**src/rtl/goal_pkg.sv**
```systemverilog
// rtl/goal_pkg.sv - shared types and helpers for the goal tracker
// Purpose: round-state and winner encodings plus the game-tick edge detector
//   used by goal_tracker and its hold timer.
// Contents:
//   gt_state_t - IDLE / PLAY / HOLD / OVER
//   winner_t   - NONE=00, LEFT=01, RIGHT=10
//   tick_of()  - rising edge of the game tick clock from two samples
package goal_pkg;

  typedef enum logic [1:0] {
    IDLE = 2'd0,
    PLAY = 2'd1,
    HOLD = 2'd2,
    OVER = 2'd3
  } gt_state_t;

  typedef enum logic [1:0] {
    NONE  = 2'b00,
    LEFT  = 2'b01,
    RIGHT = 2'b10
  } winner_t;

  function automatic logic tick_of(input logic prev_s, input logic cur_s);
    return !prev_s && cur_s;
  endfunction

endpackage

```
**src/rtl/goal_hold_timer.sv**
```systemverilog
// rtl/goal_hold_timer.sv - loadable tick down-counter for post-goal hold / auto-serve
// Purpose: counts game ticks down from HOLD_TICKS; expire flags the tick on
//   which the count is 1, i.e. the HOLD_TICKS-th tick after a load.
// Ports:
//   clk      in  system clock
//   clr      in  synchronous active-high reset
//   load     in  load the counter with HOLD_TICKS (wins over counting)
//   tick_en  in  decrement enable, one game tick
//   expire   out high when tick_en and count == 1
module goal_hold_timer #(
  parameter int HOLD_TICKS    = 60,
  parameter bit LOAD_AT_RESET = 1'b0
) (
  input  logic clk,
  input  logic clr,
  input  logic load,
  input  logic tick_en,
  output logic expire
);

  localparam int CNT_W = $clog2(HOLD_TICKS + 1);
  localparam logic [CNT_W-1:0] LOAD_VAL = CNT_W'(HOLD_TICKS);
  localparam logic [CNT_W-1:0] CNT_ONE  = CNT_W'(1);

  logic [CNT_W-1:0] cnt_q, cnt_d;

  always_comb begin
    cnt_d = cnt_q;
    if (load) begin
      cnt_d = LOAD_VAL;
    end else if (tick_en && (cnt_q != '0)) begin
      cnt_d = cnt_q - CNT_ONE;
    end
  end

  always_ff @(posedge clk) begin
    if (clr) begin
      // With auto-serve the IDLE countdown starts straight out of reset.
      cnt_q <= LOAD_AT_RESET ? LOAD_VAL : '0;
    end else begin
      cnt_q <= cnt_d;
    end
  end

  assign expire = tick_en && (cnt_q == CNT_ONE);

endmodule

```
**src/rtl/goal_tracker.sv**
```systemverilog
// rtl/goal_tracker.sv - score keeping and round sequencing for the pong game
// Purpose: detects goal events from the mover's collide flags, keeps both
//   scores, walks IDLE -> PLAY -> HOLD/OVER and pulses round_clr on every
//   entry into PLAY so the ball re-centres.
// Config macro: GOAL_TRACKER_AUTO_SERVE_EN - IDLE also serves by itself after
//   HOLD_TICKS ticks (serve still works immediately).
// Ports:
//   clk, clr                 clock, synchronous active-high reset
//   prev_clk_cursor          previous sample of the game tick clock
//   clk_cursor               current sample of the game tick clock
//   collide1, collide2       ball in left / right goal, valid on tick
//   serve                    serve button level
//   score1, score2           left / right player score
//   round_clr                one-clk pulse to the mover's clr
//   freeze                   play suspended
//   winner                   00 none, 01 left, 10 right
//   game_over                a winner has been decided
module goal_tracker
  import goal_pkg::*;
#(
  parameter int WIN_SCORE  = 7,
  parameter int HOLD_TICKS = 60,
  parameter int SCORE_W    = 4
) (
  input  logic               clk,
  input  logic               clr,
  input  logic               prev_clk_cursor,
  input  logic               clk_cursor,
  input  logic               collide1,
  input  logic               collide2,
  input  logic               serve,
  output logic [SCORE_W-1:0] score1,
  output logic [SCORE_W-1:0] score2,
  output logic               round_clr,
  output logic               freeze,
  output logic [1:0]         winner,
  output logic               game_over
);

`ifdef GOAL_TRACKER_AUTO_SERVE_EN
  localparam bit AUTO_SERVE = 1'b1;
`else
  localparam bit AUTO_SERVE = 1'b0;
`endif

  localparam logic [SCORE_W-1:0] WIN_VAL   = SCORE_W'(WIN_SCORE);
  localparam logic [SCORE_W-1:0] SCORE_ONE = SCORE_W'(1);

  gt_state_t          state_q, state_d;
  logic               c1_q, c2_q;
  logic [SCORE_W-1:0] score1_q, score1_d, score2_q, score2_d;
  logic               round_clr_q, round_clr_d;
  logic               freeze_q, freeze_d;
  winner_t            winner_q, winner_d;
  logic               game_over_q, game_over_d;

  logic               tick, ev1, ev2;
  logic [SCORE_W-1:0] inc1, inc2;
  logic               win1, win2;
  logic               hold_load, hold_tick_en, hold_expire;

  assign tick = tick_of(prev_clk_cursor, clk_cursor);
  // A goal is a rising edge across ticks; a left-goal event masks a
  // simultaneous right-goal event.
  assign ev1  = tick && collide1 && !c1_q;
  assign ev2  = tick && collide2 && !c2_q && !ev1;
  assign inc1 = score1_q + SCORE_ONE;
  assign inc2 = score2_q + SCORE_ONE;
  assign win1 = (inc1 == WIN_VAL);
  assign win2 = (inc2 == WIN_VAL);

  assign hold_load    = (state_q == PLAY) && (state_d == HOLD);
  assign hold_tick_en = tick && ((state_q == HOLD) || (AUTO_SERVE && (state_q == IDLE)));

  goal_hold_timer #(
    .HOLD_TICKS   (HOLD_TICKS),
    .LOAD_AT_RESET(AUTO_SERVE)
  ) u_hold (
    .clk    (clk),
    .clr    (clr),
    .load   (hold_load),
    .tick_en(hold_tick_en),
    .expire (hold_expire)
  );

  // State register
  always_ff @(posedge clk) begin
    if (clr) begin
      state_q <= IDLE;
    end else begin
      state_q <= state_d;
    end
  end

  // Next-state logic
  always_comb begin
    state_d = state_q;
    unique case (state_q)
      IDLE: if (serve || hold_expire) state_d = PLAY;
      PLAY: begin
        // A collide1 event credits the right player, collide2 the left.
        if (ev1) begin
          state_d = win2 ? OVER : HOLD;
        end else if (ev2) begin
          state_d = win1 ? OVER : HOLD;
        end
      end
      HOLD: if (hold_expire) state_d = PLAY;
      OVER: if (serve) state_d = PLAY;
      default: state_d = IDLE;
    endcase
  end

  // Output next-values; everything visible is registered
  always_comb begin
    score1_d    = score1_q;
    score2_d    = score2_q;
    winner_d    = winner_q;
    game_over_d = game_over_q;
    round_clr_d = (state_q != PLAY) && (state_d == PLAY);
    freeze_d    = (state_d != PLAY);
    if (state_q == PLAY) begin
      if (ev1) begin
        score2_d = inc2;
        if (win2) begin
          winner_d    = RIGHT;
          game_over_d = 1'b1;
        end
      end else if (ev2) begin
        score1_d = inc1;
        if (win1) begin
          winner_d    = LEFT;
          game_over_d = 1'b1;
        end
      end
    end else if ((state_q == OVER) && serve) begin
      score1_d    = '0;
      score2_d    = '0;
      winner_d    = NONE;
      game_over_d = 1'b0;
    end
  end

  always_ff @(posedge clk) begin
    if (clr) begin
      c1_q        <= 1'b0;
      c2_q        <= 1'b0;
      score1_q    <= '0;
      score2_q    <= '0;
      round_clr_q <= 1'b0;
      freeze_q    <= 1'b1;
      winner_q    <= NONE;
      game_over_q <= 1'b0;
    end else begin
      if (tick) begin
        c1_q <= collide1;
        c2_q <= collide2;
      end
      score1_q    <= score1_d;
      score2_q    <= score2_d;
      round_clr_q <= round_clr_d;
      freeze_q    <= freeze_d;
      winner_q    <= winner_d;
      game_over_q <= game_over_d;
    end
  end

  assign score1    = score1_q;
  assign score2    = score2_q;
  assign round_clr = round_clr_q;
  assign freeze    = freeze_q;
  assign winner    = winner_q;
  assign game_over = game_over_q;

endmodule

```
**config.mk**
```make
export PLATFORM = ihp-sg13g2
export DESIGN_NAME = goal_tracker
export DESIGN_NICKNAME = d
export VERILOG_FILES = /design/src/rtl/goal_pkg.sv /design/src/rtl/goal_hold_timer.sv /design/src/rtl/goal_tracker.sv
export SDC_FILE = /design/constraint.sdc
export NUM_CORES = 1
export LEC_CHECK = 0
export BUFFER_PORTS_ARGS = -buffer_cell sg13g2_buf_2
export CAP_MARGIN = 20
export CORE_MARGIN = 24
export CORE_UTILIZATION = 45
export CTS_CLUSTER_DIAMETER = 150
export DETAILED_ROUTE_END_ITERATION = 8
export GPL_TIMING_DRIVEN = 0
export PLACE_DENSITY = 0.66
export SYNTH_ARGS = -nofsm -noshare
export SYNTH_HDL_FRONTEND = slang
export SYNTH_SLANG_ARGS = --single-unit
export TNS_END_PERCENT = 10
```
**constraint.sdc**
```tcl
create_clock -name clk -period 1.45 [get_ports clk]
set_input_delay 0.145 -clock clk [delete_from_list [all_inputs] [get_ports clk]]
set_output_delay 0.145 -clock clk [all_outputs]
set_load 0.02 [all_outputs]
```
== Yosys cells after proc, flatten, opt, wreduce, memory -nomap -nowiden ==
Index checks and enable logic that the tools add are counted.

* Bits of input ports: 7
* Output and inout bits: 13
* Flip-flop bits (word level): 23
* Logic and storage cells: 83

* Eq/ne operators: 16
* Reductions and logical operators: 25
* Add/sub/neg operators: 3
* Muxes and demuxes: 28

{| class="wikitable"
|+ Operator list
! cell !! number
|-
| $mux 4 || 6
|-
| $mux 2 || 11
|-
| $logic_and 1x1->1 || 12
|-
| $mux 6 || 2
|-
| $ne 3x3->1 const B || 3
|-
| $add 4x1->4 const B || 2
|-
| $eq 4x3->1 const B || 2
|-
| $mux 1 || 8
|-
| $pmux 2 s4 || 1
|-
| $eq 2x2->1 const B || 3
|-
| $eq 6x1->1 const B || 1
|-
| $ne 2x2->1 const B || 3
|-
| $reduce_bool 6->1 || 1
|-
| $sub 6x1->6 const B || 1
|-
| $eq 2x1->1 const B || 2
|-
| $logic_not 1->1 || 4
|-
| $ne 2x1->1 const B || 2
|-
| $reduce_and 4->1 || 1
|-
| $reduce_bool 2->1 || 2
|-
| $reduce_and 3->1 || 1
|-
| $logic_not 2->1 || 1
|-
| $reduce_and 2->1 || 1
|-
| $reduce_or 2->1 || 1
|-
| $logic_or 1x1->1 || 1
|}

== Longest topological paths before layout ==
Gate-level depths: netlist of the first run.

* Depth in word-level cells: 12
* Mapped depth: 6
* Mapped depth without buffers: 5

== By module ==
From an unflattened synthesis of the first run, not the netlist that was laid out.

* Cells, all modules: 152
* Area, all modules: 2335.1 µm²

{| class="wikitable"
|+ Modules (own cells, without submodules)
! module !! instances !! seq. area each (µm²) !! area an instance (µm²) !! cells an instance
|-
| goal_tracker || 1 || 832.8 || 1689.2 || 109
|-
| goal_hold_timer || 1 || 293.9 || 645.9 || 43
|}

== Worst setup path after synthesis of the first run ==
OpenSTA, ideal clock, no wires.

* Kind: register to register
* From: register state_q[1]
* To: register winner_q[0] (netlist: winner[0])
* Required time: 1.325 ns
* Path buffers: 1
* Arrival: 0.952 ns
* Setup time: 0.125 ns
* Path slack: 0.374 ns
* Stages on the path, launching flop included: 7
* Period minus slack after synthesis: 1.076 ns
* Cell sequence: dfrbpq_1 nand2b_1 buf_4 nor3_1 a221oi_1 or3_1 a21oi_2

* Word-level cells in the longest chain between the ends: 4
* Elaborated cells on any way between the ends: 9
* Those cells by class: 5 x eq/ne; 1 x mux; 3 x reduce/logical

{| class="wikitable"
|+ Ends and longest elaborated chain
! element !! line !! source
|-
| start: declaration || goal_tracker.sv:49 || <nowiki>gt_state_t state_q, state_d;</nowiki>
|-
| start signal: assignment || goal_tracker.sv:91 || <nowiki>state_q <= state_d;</nowiki>
|-
| $eq 2x2->1 || goal_tracker.sv:136 || <nowiki>end else if ((state_q == OVER) && serve) begin</nowiki>
|-
| $logic_and 1x1->1 || goal_tracker.sv:136 ||
|-
| $reduce_bool 2->1 (no line) || n/a ||
|-
| $reduce_and 4->1 (no line) || n/a ||
|-
| end signal: assignment || goal_tracker.sv:163 || <nowiki>winner_q <= winner_d;</nowiki>
|-
| end: declaration || goal_tracker.sv:54 || <nowiki>winner_t winner_q, winner_d;</nowiki>
|}

Parallel ways exist; a longest one is shown, timed or not.
A chain may end at the register's enable or synchronous reset.

== Worst setup path in the final report of the first run ==
Ends and elaborated chain as after synthesis.

==> metrics.md, run 1 <==
| Metric | Value |
|---|---|
| Period utilization | 92.4% |
| Mapped cell area | 2310 sq um |
| Die H | 120 microns |
| RR Endpoint | winner[0] |
| CP endpoint kind | register |
| Via density | 5.37 |
| Routed WL | 4.02 mm |
| # diodes | 0 |
| DR pass1 iterations | 4 |
| FF-to-FF Start | state_q[1] |
| Slew @ Worst Pin | 277 ps |
| Register area | 1130 sq um |
| R2R cell count | 8 |
| Pin count of the biggest net entering global routing | 9 |
| Crit-path max FO | 8 |
| Number of routed nets with antenna violations | 0 |
| Total power divided by cell area | 449 nW/um^2 |
| # setup viols final | 0 |
| Most frequent cells in the layout | 23 x dfrbpq_1, 23 x tiehi, 19 x buf_2 |
| Final Hold Fails | 0 |
| DR iter-0 viols | 49 |
| Critical path origin | state_q[1] |
| Initial Util | 47.4% |
| Placed cells | 192 |
| Final clock skew | 4.32 ps |
| Worst setup SP type | register |
| CTS tree | built |
| WL/cell | 20.1 microns |
| # fillers | 278 |
| Setup crit end | winner[0] |
| Well-Tap Cells | 0 |
| Ratio of cells with drive above 1 in the final layout | 16.0% |
| Initial antenna violation count | 0 |
| Area growth syn-to-layout | 20.0% |
| Yosys cell types | 33 |
| Core Util, Final | 56.9% |
| Setup TNS Final | 0 ps |
| Worst Hold Class | input port to register |
| Crit path required time | 1520 ps |
| Row count | 18 |
| Die area | 14300 sq um |
| Max-Slew Margin vs Limit | 89.0% |
| Outcome | complete, no violations |
| Clock Path Buffers | 2 |
| FF-to-FF setup slack | 110 ps |
| Final slew viol count | 0 |
| Cell Count, Final, Fillers Out | 200 |
| Area of the multi-input gates | 1100 sq um |
| Sequential area share after synthesis | 48.8% |
| Vias in the first global route | 1043 |
| Worst setup path class | register to register |
| Max-fanout violation count | 0 |
| Clk Latency, worst-skew pair | 190 ps |
| Max-cap violations | 0 |
| Gr ovfl total | 0 |
| Yosys Warn Count | 1 |
| P_leak | 141 nW |
| Cell taking the most area after synthesis | dfrbpq_1 |
| Clk sink count | 23 |
| Yosys reg bits | 23 |
| Max rail drop VDD | 0.00459 V |
| Core Area | 4870 sq um |
| Top cells by area, synth | dfrbpq_1 49%, a21oi_1 7.1%, nor2_1 5.3% |
| Die W | 120 microns |
| Buffers on Ports | 19 |
| Final min period | 1340 ps |
| Root buf cell | buf_4 |
| Max frequency | 746 MHz |
| Avg Inst Size Synth | 15.7 sq um |
| Max H-tree Level | 2 |
| Drt drc | 0 |
| First-pass GRT wire length | 6.34 mm |
| Clock transition at path regs | 40 ps |
| Final #Nets | 208 |
| Post-synth top area share | 48.8% |
| Gp weighted congestion | 0.491 |
| DP Wirelength | 3.23 mm |
| Unrepaired setup endpoints after global routing | no |
| GRT Util Overall | 4.10% |
| Hold Slack | 132 ps |
| Hold_buf cts | 0 |
| Crit path arrival time | 1410 ps |
| Post-Syn Instances | 147 |
| Num ports | 20 |
| Vias | 1074 |
| CTS Buf Count | 5 |
[cell families (layout without fill, tap and decap cells)]
family | count (synthesis) | in the layout | share of synthesized area (%)
AO/OA/AOI/OAI | 32 | 32 | 14.0
XOR/XNOR | 2 | 2 | 1.26
buffers and inverters | 11 | 42 | 3.30
flip-flops | 23 | 23 | 48.8
multiplexers | 2 | 2 | 1.57
other | 1 | 23 | 0.314
AND/OR/NAND/NOR | 76 | 76 | 30.7
[cell usage after synthesis (all sizes together)]
master and instances:
nand2 12, xor2 1, nand3 4, o21ai 7, and2 2, and4 1, and3 2, a221oi 4
xnor2 1, nor2 17, nand2b 9, nand4 1, nor3 7, dfrbpq 23, nand3b 2, inv 6
or4 2, a21oi 19, or2 3, buf 5, a21o 1, or3 1, tiehi 1, a22oi 1
nor2b 8, nor4 5, mux2 2
[critical path, cell delays in order, from the launching register on]
cell and delay (ps):
dfrbpq_1 210, nand2b_1 140, buf_4 110, buf_1 140, a21o_1 160, a221oi_1 190
buf_1 140, nand2_1 70, a21oi_2 60
[flip-flops by register name, indices dropped and copies added, names as in the netlist, 2 cells and up]
name	flops
winner	2
state_q	2
score2	4
score1	4
u_hold.cnt_q	6
[stage by stage]
stage / power [W] / setup WS [ps] / instance area (sq um)
floorplan: 0.000958 / 374 / 2470
global placement: 0.000985 / 180 / 2640
detailed placement: 0.000991 / 87.8 / 2670
CTS: 0.00125 / 75.3 / 2750
global route: 0.00129 / 16.2 / 2770
finish: 0.00124 / 110 / 2770
[how the worst min path moves through the flow]
stage,startpoint,end,slack (ps),depth (start not counted)
final,collide2,c2_q,130,3
after floorplan,collide1,c1_q,250,2
after CTS,collide2,c2_q,130,3
after global placement,game_over,game_over,280,2
after detailed placement,game_over,game_over,290,2
after global routing,collide2,c2_q,140,3
[timing repair]
| item | 4_1_cts | 5_1_grt |
|---|---|---|
| gates resized for setup | 0 | 1 |
| setup endpoints to repair | 0 | 1 |
| setup buffers | 0 | 2 |
| endpoints found under the hold margin | 0 | 0 |
[final cells by class]
class / instances / share of cell area [%]
Inverter: 6 / 1.18
Timing Repair Buffer: 25 / 7.80
Tie cell: 23 / 6.03
Sequential cell: 23 / 40.7
Multi-Input combinational cell: 112 / 39.9
Clock buffer: 5 / 2.62
Buffer: 5 / 1.57
Clock inverter: 1 / 0.197
[where the power goes]
| part | total (W) | switching [W] | internal (W) |
|---|---|---|---|
| logic | 0.0000979 | 0.0000609 | 0.0000370 |
| registers | 0.000883 | 0.00000744 | 0.000876 |
| clock network | 0.000262 | 0.000133 | 0.000129 |
[layer usage]
layer	track usage, %	part of all wire (%)	vias to the layer above	wire length, microns
Metal3	5.75	39	4	1550
Metal4	0	0.97	0	39
Metal2	11.3	60	455	2430
Metal5	0	0	-	0
Metal1	-	-	615	-
No activity file was read; power rests on OpenSTA's default activity.
==> inputs of run 2 (changes only) <==
- ABC_AREA: not set -> 1
- CTS_BUF_LIST: not set -> sg13g2_buf_4 sg13g2_buf_8 sg13g2_buf_16
==> run 2 against run 1 <==
Critical path depth down 1. Power increased by 0.58%. Core utilization fell by 0.38 points. Worst hold slack worse by 36 ps. Flip-flop and latch count stayed put. Global-route usage increased by 0.080 points. Wire length grew 1.8%. Clock skew about the same. Sequential power about the same. Largest cell class unchanged.
==> metrics.md, run 2 <==
| Metric | Value |
|---|---|
| Total power draw | 0.00125 W (+0.58%) |
| Gp weighted congestion | 0.492 (+0.33%) |
| Sequential area share after synthesis | 48.2% (-0.61 points) |
| Max-fanout violation count | 0 (unchanged) |
| DR iter-0 viols | 59 (+20%) |
| Die H | 120 microns (+0.38%) |
| Clock transition at path regs | 50 ps (about the same) |
| Yosys reg bits | 23 (unchanged) |
| P_leak | 143 nW (+1.4%) |
| First-pass GRT wire length | 6.53 mm (+2.9%) |
| Yosys cell types | 24 (-27%) |
| Unrepaired setup endpoints after global routing | no |
| Max-cap violations | 0 (unchanged) |
| Resized cells post-CTS | 0 (unchanged) |
| Outcome | complete, no violations |
| Worst Hold Class | input port to register |
| Critical path cell sequence | inv_4, nor2_2, buf_1, nand2_2, nand2_2, nand3_1, a21oi_1 |
| Worst path depth | 7 (-1) |
| Total power divided by cell area | 452 nW/um^2 (+0.58%) |
| Buf/Inv on CP | 2 (-1) |
| Initial antenna violation count | 0 (unchanged) |
| R2R cell count | 7 (-1) |
| Worst setup SP type | register |
| Worst slack, placed | 291 ps (+203 ps) |
| Post-synth top area share | 48.2% (-0.61 points) |
| Comb power frac | 7.8% (about the same) |
| Area growth syn-to-layout | 18.5% |
| Ratio of cells with drive above 1 in the final layout | 21.2% (+5.2 points) |
| Root buf cell | buf_4 |
| Crit path required time | 1510 ps (about the same) |
| Final slew viol count | 0 (unchanged) |
| WL/cell | 18.9 microns (-6.1%) |
| Hold_buf cts | 0 (unchanged) |
| Final min period | 1170 ps (-174 ps) |
| Setup TNS Final | 0 ps (unchanged) |
| Cell taking the most area after synthesis | dfrbpq_1 |
| Clock network fraction of design power | 21.4% (+0.3 points) |
| Yosys Warn Count | 1 (unchanged) |
| CTS tree | built |
| Clk Latency, worst-skew pair | 190 ps (about the same) |
| Post-Syn Instances | 167 (+14%) |
| Top post-synthesis cells by count | 27 x nand2_1, 23 x dfrbpq_1, 19 x nor2_1 |
| Num ports | 20 (unchanged) |
| Worst hold stages | 2 (-1) |
| Clk sink count | 23 (unchanged) |
| Net Sw Frac | 16.9% (+0.70 points) |
| Crit-path max cell delay | 230 ps (+20 ps) |
| Post-CTS Repair Setup Buffers | 0 (unchanged) |
| Period utilization | 80.4% (-12 points) |
| CP max-delay cell | dfrbpq_1 |
| Final Hold Fails | 0 (unchanged) |
| Drt drc | 0 (unchanged) |
| Number of routed nets with antenna violations | 0 (unchanged) |
| Max frequency | 858 MHz (+15%) |
| DR pass1 iterations | 4 (unchanged) |
| Row count | 18 (unchanged) |
| Routed WL | 4.09 mm (+1.8%) |
| Max-Slew Margin vs Limit | 91.9% (+3.0 points) |
| CP endpoint kind | register |
| Max H-tree Level | 2 (unchanged) |
| Top reg by flops | u_hold.cnt_q |
| Gr ovfl total | 0 (unchanged) |
| Initial Util | 47.7% (+0.28 points) |
| Die area | 14400 sq um (+0.75%) |
| Most frequent cells in the layout | 27 x nand2_1, 23 x dfrbpq_1, 23 x tiehi |
| Primary FF master, synth | dfrbpq_1 |
| Slew @ Worst Pin | 202 ps (-74.2 ps) |
| GRT Util Overall | 4.18% (+0.080 points) |
| Crit path arrival time | 1230 ps (-180 ps) |
| Fin worst setup slack | 285 ps (+174 ps) |
| Largest register FFs | 6 (unchanged) |
| Vias | 1127 (+4.9%) |
| Crit-path max FO | 8 (unchanged) |
| Vias in the first global route | 1120 (+7.4%) |
| Delay-heaviest family, CP | simple AND/OR/NAND/NOR gates |
| Worst setup path class | register to register |
| # setup viols final | 0 (unchanged) |
| # diodes | 0 (unchanged) |
| Via density | 5.19 (-3.3%) |
| Pin count of the biggest net entering global routing | 9 (unchanged) |
| Final clock skew | 4.44 ps (+0.114 ps) |
| Reg power frac | 70.9% (-0.2 points) |
| Max rail drop VDD | 0.00339 V (-26%) |
| Critical path's most frequent cell | nand2_2 |
| Well-Tap Cells | 0 (unchanged) |
| Mapped cell area | 2340 sq um (+1.3%) |
| P_sw | 0.000211 W (+4.9%) |
| Clock Path Buffers | 2 (unchanged) |
| Top cells by area, synth | dfrbpq_1 48%, nand2_1 8.4%, nor2_1 5.9% |
| CTS Buf Count | 5 (unchanged) |
| Final #Nets | 225 (+8.2%) |
| Die W | 120 microns (+0.38%) |
| Commonest non-fill, non-tap cell in the layout | nand2_1 |
| Core Area | 4900 sq um (+0.67%) |
| Most common cell in the synthesized netlist | nand2_1 |
| DP Wirelength | 3.29 mm (+1.9%) |
| Pint | 0.00104 W (-0.26%) |
| Avg Inst Size Synth | 14.0 sq um (-11%) |
| Buffers on Ports | 19 (unchanged) |
==> run 2: cell count changes after synthesis, sizes merged, moves of 3 or more <==
cell,previous run,this run
nand2,12,33
inv,6,26
nand3,4,12
nand2b,9,3
nor2,17,23
nor4,5,0
a21oi,19,15
a221oi,4,0
buf,5,1
nor2b,8,5
o21ai,7,10
or2,3,0
==> run 2: cells by family after synthesis <==
kind of cell              count (synthesis)  share of synthesized area (%)
other                                     1                          0.311
buffers and inverters                    27                           7.45
and+or+nand+nor                          87                           32.0
xor gates and xnor gates                  3                           1.86
DFF                                      23                           48.2
AOI/OAI and AO/OA                        26                           10.2
==> run 2: power groups by stage <==
| stage | clock [W] | sequential (W) | combinational [W] |
|---|---|---|---|
| floorplan | 0 | 0.000900 | 0.0000615 |
| global placement | 0 | 0.000897 | 0.0000915 |
| detailed placement | 0 | 0.000897 | 0.0000969 |
| CTS | 0.000274 | 0.000885 | 0.0000974 |
| global route | 0.000299 | 0.000886 | 0.000112 |
| finish | 0.000267 | 0.000886 | 0.0000973 |
==> run 2: path summary, 6_finish.rpt <==
check	from	to	slack (ps)
min	clr	score2[1]	100
max	state_q[0]	u_hold.cnt_q[4]	280
max reg2reg	state_q[0]	u_hold.cnt_q[4]	280
min reg2reg	c1_q	c1_q	300
==> run 2: stage by stage <==
stage               hold slack [ps]  utilization [%]  instances  area [sq um]
CTS                            89.0             56.5        217          2770
detailed placement              287             54.9        211          2690
finish                         95.8             56.5        217          2770
global placement                283             54.5        208          2670
floorplan                       204                -        189          2500
global route                   86.7             56.5        217          2770
==> run 2: layer usage <==
| layer | up-vias | GRT usage (%) | wire [microns] |
|---|---|---|---|
| Metal5 | - | 0 | 0 |
| Metal2 | 481 | 11.2 | 2300 |
| Metal1 | 628 | - | - |
| Metal3 | 18 | 6.11 | 1700 |
| Metal4 | 0 | 0 | 89 |
==> run 2: layout make-up <==
| cell class | instances | area [sq um] |
|---|---|---|
| tie cells | 23 | 167 |
| multi-input cells | 116 | 1030 |
| clock inverters | 1 | 5.44 |
| flip-flops and latches | 23 | 1130 |
| inverters | 26 | 167 |
| fillers | 289 | 2130 |
| repair buffers | 22 | 194 |
| plain buffers | 1 | 7.26 |
| clock buffers | 5 | 72.6 |
